## config.mk

```make
export PLATFORM = ihp-sg13g2
export DESIGN_NAME = rf_scoreboard_regfile
export DESIGN_NICKNAME = d
export VERILOG_FILES = /design/src/rtl/rf_pkg.sv /design/src/rtl/rf_sb_bits.sv /design/src/rtl/rf_scoreboard_regfile.sv
export SDC_FILE = /design/constraint.sdc
export NUM_CORES = 2
export LEC_CHECK = 0
export ABC_AREA = 1
export BUFFER_PORTS_ARGS = -buffer_cell sg13g2_buf_2
export CORE_UTILIZATION = 50
export DETAILED_ROUTE_END_ITERATION = 6
export PLACE_DENSITY = 0.66
export SLEW_MARGIN = 15
export SYNTH_ARGS = -nofsm -noshare
export SYNTH_HDL_FRONTEND = slang
export SYNTH_SLANG_ARGS = --single-unit
```

## constraint.sdc

```tcl
create_clock -name clk -period 49.2 [get_ports clk]
set_input_delay 2.46 -clock clk [delete_from_list [all_inputs] [get_ports clk]]
set_output_delay 2.46 -clock clk [all_outputs]
set_load 0.1 [all_outputs]
```

## src/rtl/rf_pkg.sv

```systemverilog
// Shared sizing defaults, address-width helper and typedefs for the scoreboarded register file.
package rf_pkg;
    localparam int XLEN_DEFAULT  = 32;
    localparam int NREGS_DEFAULT = 32;
    localparam int ZERO_REG      = 0;

    function automatic int addr_width(input int nregs);
        return (nregs > 1) ? $clog2(nregs) : 1;
    endfunction

    typedef logic [XLEN_DEFAULT-1:0]              reg_data_t;
    typedef logic [addr_width(NREGS_DEFAULT)-1:0] reg_addr_t;
endpackage

```

## src/rtl/rf_sb_bits.sv

```systemverilog
// Pending-bit scoreboard: one flop per register, issue-set beats write-back-clear.
// RF_WRITE_BYPASS_EN makes the rsN_busy lookups see a same-cycle write-back clear.
module rf_sb_bits import rf_pkg::*; #(
    parameter int NREGS = NREGS_DEFAULT,
    parameter int AW    = addr_width(NREGS)
) (
    input  logic             clk,
    input  logic             reset,
    input  logic             set,
    input  logic [AW-1:0]    set_addr,
    input  logic             clr,
    input  logic [AW-1:0]    clr_addr,
    input  logic [AW-1:0]    rs1_addr,
    input  logic [AW-1:0]    rs2_addr,
    output logic             rs1_busy,
    output logic             rs2_busy,
    output logic             busy_any,
    output logic [NREGS-1:0] pending
);
    logic [NREGS-1:0] set_vec;
    logic [NREGS-1:0] clr_vec;
    logic [NREGS-1:0] pending_next;
    logic [NREGS-1:0] visible;

    always_comb begin
        set_vec           = '0;
        clr_vec           = '0;
        set_vec[set_addr] = set;
        clr_vec[clr_addr] = clr;
        set_vec[ZERO_REG] = 1'b0;  // x0 can never be in flight
        pending_next      = set_vec | (pending & ~clr_vec);
    end

    always_ff @(posedge clk or posedge reset) begin
        if (reset) pending <= '0;
        else       pending <= pending_next;
    end

`ifdef RF_WRITE_BYPASS_EN
    assign visible = pending & ~(clr_vec & ~set_vec);
`else
    assign visible = pending;
`endif

    assign rs1_busy = visible[rs1_addr];
    assign rs2_busy = visible[rs2_addr];
    assign busy_any = |pending;
endmodule

```

## src/rtl/rf_scoreboard_regfile.sv

```systemverilog
// Integer register file with main write port, handshaked long-latency write-back and pending scoreboard.
// RF_WRITE_BYPASS_EN forwards same-cycle write data to the read ports and debug tap.
module rf_scoreboard_regfile import rf_pkg::*; #(
    parameter int XLEN  = XLEN_DEFAULT,
    parameter int NREGS = NREGS_DEFAULT,
    parameter int AW    = addr_width(NREGS)
) (
    input  logic            clk,
    input  logic            reset,
    input  logic [AW-1:0]   rs1_addr,
    input  logic [AW-1:0]   rs2_addr,
    output logic [XLEN-1:0] rs1_data,
    output logic [XLEN-1:0] rs2_data,
    output logic            rs1_busy,
    output logic            rs2_busy,
    input  logic            wr_en,
    input  logic [AW-1:0]   wr_addr,
    input  logic [XLEN-1:0] wr_data,
    input  logic            sb_set,
    input  logic [AW-1:0]   sb_addr,
    input  logic            lw_valid,
    input  logic [AW-1:0]   lw_addr,
    input  logic [XLEN-1:0] lw_data,
    output logic            lw_ready,
    output logic            busy_any,
    output logic            err_waw,
    input  logic [AW-1:0]   dbg_addr,
    output logic [XLEN-1:0] dbg_data
);
    logic [XLEN-1:0]        regs [NREGS];
    logic [NREGS-1:0]       pending;
    logic                   lw_fire;
    logic [2:0][AW-1:0]     rd_addr;
    logic [2:0][XLEN-1:0]   rd_val;

    // Main pipeline always wins the single write slot; write-back waits.
    assign lw_ready = !wr_en;
    assign lw_fire  = lw_valid && lw_ready;

    always_ff @(posedge clk or posedge reset) begin
        if (reset) begin
            for (int i = 0; i < NREGS; i++) regs[i] <= '0;
        end else if (wr_en) begin
            if (wr_addr != AW'(ZERO_REG)) regs[wr_addr] <= wr_data;
        end else if (lw_fire && lw_addr != AW'(ZERO_REG)) begin
            regs[lw_addr] <= lw_data;
        end
    end

    always_ff @(posedge clk or posedge reset) begin
        if (reset)                                  err_waw <= 1'b0;
        else if (wr_en && wr_addr != AW'(ZERO_REG) && pending[wr_addr]) err_waw <= 1'b1;
    end

    rf_sb_bits #(.NREGS(NREGS), .AW(AW)) u_sb (
        .clk      (clk),
        .reset    (reset),
        .set      (sb_set),
        .set_addr (sb_addr),
        .clr      (lw_fire),
        .clr_addr (lw_addr),
        .rs1_addr (rs1_addr),
        .rs2_addr (rs2_addr),
        .rs1_busy (rs1_busy),
        .rs2_busy (rs2_busy),
        .busy_any (busy_any),
        .pending  (pending)
    );

    assign rd_addr = {dbg_addr, rs2_addr, rs1_addr};

    always_comb begin
        for (int p = 0; p < 3; p++) begin
            rd_val[p] = regs[rd_addr[p]];
`ifdef RF_WRITE_BYPASS_EN
            if (!reset && rd_addr[p] != AW'(ZERO_REG)) begin
                if (wr_en && wr_addr == rd_addr[p])        rd_val[p] = wr_data;
                else if (lw_fire && lw_addr == rd_addr[p]) rd_val[p] = lw_data;
            end
`endif
        end
    end

    assign rs1_data = rd_val[0];
    assign rs2_data = rd_val[1];
    assign dbg_data = rd_val[2];
endmodule

```

; ---- After elaboration in Yosys (flattened, before gate mapping)
; Index checks and enable logic that the tools add are counted.
[totals]
register_bits = 1057
inputBits = 99
out_inout_bits = 101
word_cells = 101
[op_classes]
order_cmp = 14
n_eq_ne = 1
n_mux = 28
bitwise_logic = 10
reduce_logical = 14
[ops]
columns = cell, n
row1 = $mux 1024, 3
row2 = $bwmux 1024, 2
row3 = $bmux 32 s5, 3
row4 = $demux 32 s5, 2
row5 = $mux 32, 8
row6 = $and 32x32->32, 3
row7 = $not 32->32, 1
row8 = $or 32x32->32, 1
row9 = $reduce_or 32->1, 1
row10 = $ge 6x6->1 const B, 5
row11 = $lt 5x6->1 const B, 5
row12 = $not 5->6, 5
row13 = $bmux 1 s5, 3
row14 = $lt 6x1->1 const B, 2
row15 = $demux 1 s5, 2
row16 = $ge 5x1->1 const B, 2
row17 = $reduce_bool 5->1, 2
row18 = $logic_and 1x1->1, 8
row19 = $mux 1, 5
row20 = $ne 2x1->1 const B, 1
row21 = $reduce_and 2->1, 1
row22 = $reduce_bool 2->1, 1
row23 = $logic_not 1->1, 1

; ---- Longest topological paths before layout
[logic_depth]
depth_word = 8
ltp_mapped = 14

; ---- By module
; From an unflattened synthesis, not the netlist that was laid out.
[hier_totals]
cells_unflattened = 11874
area_unflattened_um2 = 147707.0
[modules_own_cells]
columns = mod, instances, cells_per_inst, area_per_inst_um2, seq_area_each_um2
row1 = rf_scoreboard_regfile, 1, 11554, 143535.7, 48645.9
row2 = rf_sb_bits, 1, 320, 4171.3, 1567.6

; ---- Least setup slack after synthesis
; No wires, ideal clock.
[synth_path]
kind = input to output
start = input dbg_addr[2]
end = output dbg_data[8]
t_arrival_ns = 3.754
path_slack_ns = 42.986
cell_stages = 11
path_cell_list = buf_4 -> inv_2 -> nor2_1 -> buf_2 -> buf_4 -> buf_4 -> nand2_1 -> nand3_1 -> and2_1 -> a21oi_1 -> nor2_1
[synth_via]
elab_chain_len = 4
[synth_rtl]
columns = element, line_no
row1 = from (decl), rf_scoreboard_regfile.sv:27  ; input logic [AW-1:0] dbg_addr,
row2 = $not 5->6 (not written as such), rf_scoreboard_regfile.sv:74  ; rd_val[p] = regs[rd_addr[p]];
row3 = $bmux 32 s5, rf_scoreboard_regfile.sv:74
row4 = $mux 32 (not written as such) (2 in series), rf_scoreboard_regfile.sv:74
row5 = to (decl), rf_scoreboard_regfile.sv:28  ; output logic [XLEN-1:0] dbg_data
; Every way passes these cells. The select of a mux whose other input is x is not followed.

; ---- Worst setup path in the final report
[layout_path]
start = input rs1_addr[2]
end = output rs1_data[1]
[layout_via]
elab_chain_len = 4
[layout_rtl]
columns = element, line_no
row1 = from (decl), rf_scoreboard_regfile.sv:10  ; input logic [AW-1:0] rs1_addr,
row2 = $not 5->6 (not written as such), rf_scoreboard_regfile.sv:74
row3 = $bmux 32 s5, rf_scoreboard_regfile.sv:74
row4 = $mux 32 (not written as such) (2 in series), rf_scoreboard_regfile.sv:74
row5 = to (decl), rf_scoreboard_regfile.sv:12  ; output logic [XLEN-1:0] rs1_data,
; Every way passes these cells. The select of a mux whose other input is x is not followed.

==> summary.txt <==
Floorplanning
  – FP Rows: 143
  – Tap cells: 0
  – Die H: 577 um
  – Die W: 577 um
  – CORE AREA: 293,000 um2
  – DIE AREA: 333,000 um2
  – I/O pin cnt: 200
  – Initial Util: 50.2%

Clock tree
  – Post-CTS Repair Setup Buffers: 0
  – Hold Buf Count CTS: 0
  – CTS sink cnt: 1,025
  – Buffers from clock root to sink, at most: 4
  – Num CTS Buffers: 178
  – Worst-Skew Late Latency: 0.43 ns
  – Post-CTS Resized: 0
  – H-tree depth: 5
  – Clock root cell: buf_16
  – Worst-path clk slew: 0.02 ns
  – CTS tree: built

Route
  – Drt drc: 0
  – Routed WL: 556,000 um
  – Wire length on Metal3: 254,000 um
  – WL Metal4: 84,700 um
  – First-pass detailed-route iteration total: 6
  – WL per Instance: 45.1 um
  – 1st-iter DRT viols: 12,900
  – Vias/cell: 7.99
  – Metal2 wire length: 202,000 um
  – Antenna-violating nets left: 0
  – Via count: 98,400

Timing
  – Rel. slew slack: 59.6%
  – Final Cycle Share: 16.9%
  – Fin Clk Skew: 0.00378 ns
  – Max-fanout violation count: 2
  – TNS Setup: 0 ns
  – WHS: 0.287 ns
  – Worst-margin pin slew: 1.01 ns
  – RSZ-0062 raised after global routing: no
  – Final setup vio count: 0
  – Final-report max-slew violation count: 0
  – Fmax: 0.120 GHz
  – Endpoints failing hold: 0
  – Setup ws final: 40.86 ns
  – Final critical path time including I/O delays and setup: 8.34 ns

Pwr
  – Pwr Density: 15.1 nW/um2
  – Leak Pwr: 9450 nW
  – Max VDD drop: 869 uV
  – Final Power: 0.00228 W

Run
  – Max cap viols: 0

Worst setup path
  – Crit path cell chain: buf_2, buf_1, buf_1, buf_1, buf_1, buf_1, buf_1, buf_1, buf_1, buf_1, buf_1, buf_1, buf_1, buf_1, a21oi_1, o21ai_1, nand3_1, nand3_1, nand3_1, nand2_1, buf_2
  – Crit path DAT: 5.88 ns
  – Most used cell, CP: buf_1
  – CP Capture Type: output port
  – Critical path startpoint category: primary input
  – Critical Path Fanout Max: 8
  – Crit path kind: in -> out
  – Critical Path RT: 46.74 ns
  – CP peak stage delay: 0.28 ns
  – CP max stage cell: buf_1

Synth
  – Seq cells post-synth: 1,025
  – Cell variety after synth: 29
  – Syn Std Cell Area: 147,000 um2
  – Top FF cell, synth: dfrbpq_1
  – Post-Syn Nets: 11,900
  – Syn Area/Cell: 12.4 um2
  – Sequential area share after synthesis: 34.2%
  – Yosys warnings: 1
  – Synth Instances: 11,800

Finish
  – Fraction of layout cells with a size suffix above 1: 4.43%
  – Final Instance Area: 151,000 um2
  – Most frequent cells in the layout: nand2_1, o21ai_1, buf_1
  – Commonest non-fill, non-tap cell in the layout: nand2_1
  – Area Growth Syn to Fin: 2.75%
  – Nets: 12,400

Placement
  – Post-DP Area: 143,000 um2
  – Buffers on Ports: 199
  – DP HPWL: 443,000 um
  – Pre-CTS setup slack: 41.09 ns
  – Gp weighted congestion: 0.635

Global routing
  – First-pass GRT wire length: 765,000 um
  – Vias in the first global route: 87,900
  – Initial antenna violation count: 11
  – Total grt overflow: 0
  – Total Routing Usage GR: 20.5%
  – Largest net degree at the start of global routing: 17

Status
  – Status: finished, violations left
  – Failing checks: fanout limit

Min path
  – Hold crit path type: reg -> reg
critical path: cells and delay by family:
family	cells	cell delay, ns
and+or+nand+nor	4	0.47
AOI/OAI and AO/OA	2	0.16
buffers and inverters	15	2.74
final timing paths:
path                                   from     endpoint  slack (ns)  cells after the start
max in group asynchronous             reset    regs[408]       44.47                     10
max                             rs1_addr[2]  rs1_data[1]       40.86                     21
min                               regs[136]    regs[136]        0.29                      2
min reg2reg                       regs[136]    regs[136]        0.29                      2
min in group asynchronous             reset    regs[107]        2.39                      2
max reg2reg                u_sb.pending[10]      err_waw       48.16                     10
state kept, by name, summed over array words and instances (netlist names):
name          count
err_waw           1
regs            992
u_sb.pending     32
layer usage:
metal	vias up	part of all wire [%]	GRT usage (%)
Metal5	-	2.8	1.47
Metal4	932	15	4.38
Metal3	9695	46	34.3
Metal2	45900	36	42.9
Metal1	41900	-	-
report_power, final:
group / total (W) / internal [W] / switching, W
combinational: 0.000286 / 0.0000649 / 0.000220
clock: 0.000829 / 0.000533 / 0.000288
sequential: 0.00117 / 0.00115 / 0.0000129
cell usage after synthesis, types with 16 or more instances:
cell type,count,area (um2)
a21oi_1,1337,12100
a22oi_1,1002,10900
buf_1,784,5690
buf_16,48,2180
buf_2,571,5180
buf_4,188,2730
buf_8,156,3680
dfrbpq_1,1025,50200
inv_1,759,4130
inv_2,40,290
inv_4,21,229
nand2_1,2137,15500
nand2_2,71,773
nand2b_1,94,853
nand3_1,1255,11400
nand3b_1,32,406
nor2_1,237,1720
nor2b_1,21,191
nor3_1,28,254
nor3_2,16,261
o21ai_1,1950,17700
per-stage QoR:
stage / utilization (%) / std cells
3_5_place_dp: 48.8 / 12100
4_1_cts: 51.6 / 12300
6_report: 51.6 / 12300
2_1_floorplan: - / 11800
5_1_grt: 51.6 / 12300
3_3_place_gp: 48.8 / 12100
layout make-up:
type                            instances  area [um2]
Fill cell                           17700      142000
Multi-Input combinational cell       8218       72500
Sequential cell                      1025       50200
Timing Repair Buffer                 2056       15300
Clock buffer                          180        8160
Inverter                              828        4840
Antenna cell                            9        49.0
Clock inverter                          1        5.44
logic make-up (layout without fill, tap and decap cells):
logic type / Yosys count / after routing / share of synthesized area (%)
buffers and inverters: 2575 / 3065 / 16.5
AND/OR/NAND/NOR: 3921 / 3921 / 21.6
AO/OA/AOI/OAI: 4297 / 4297 / 27.8
flip-flops: 1025 / 1025 / 34.2
other: 0 / 9 / 0
(Power assumes the default switching activity.)
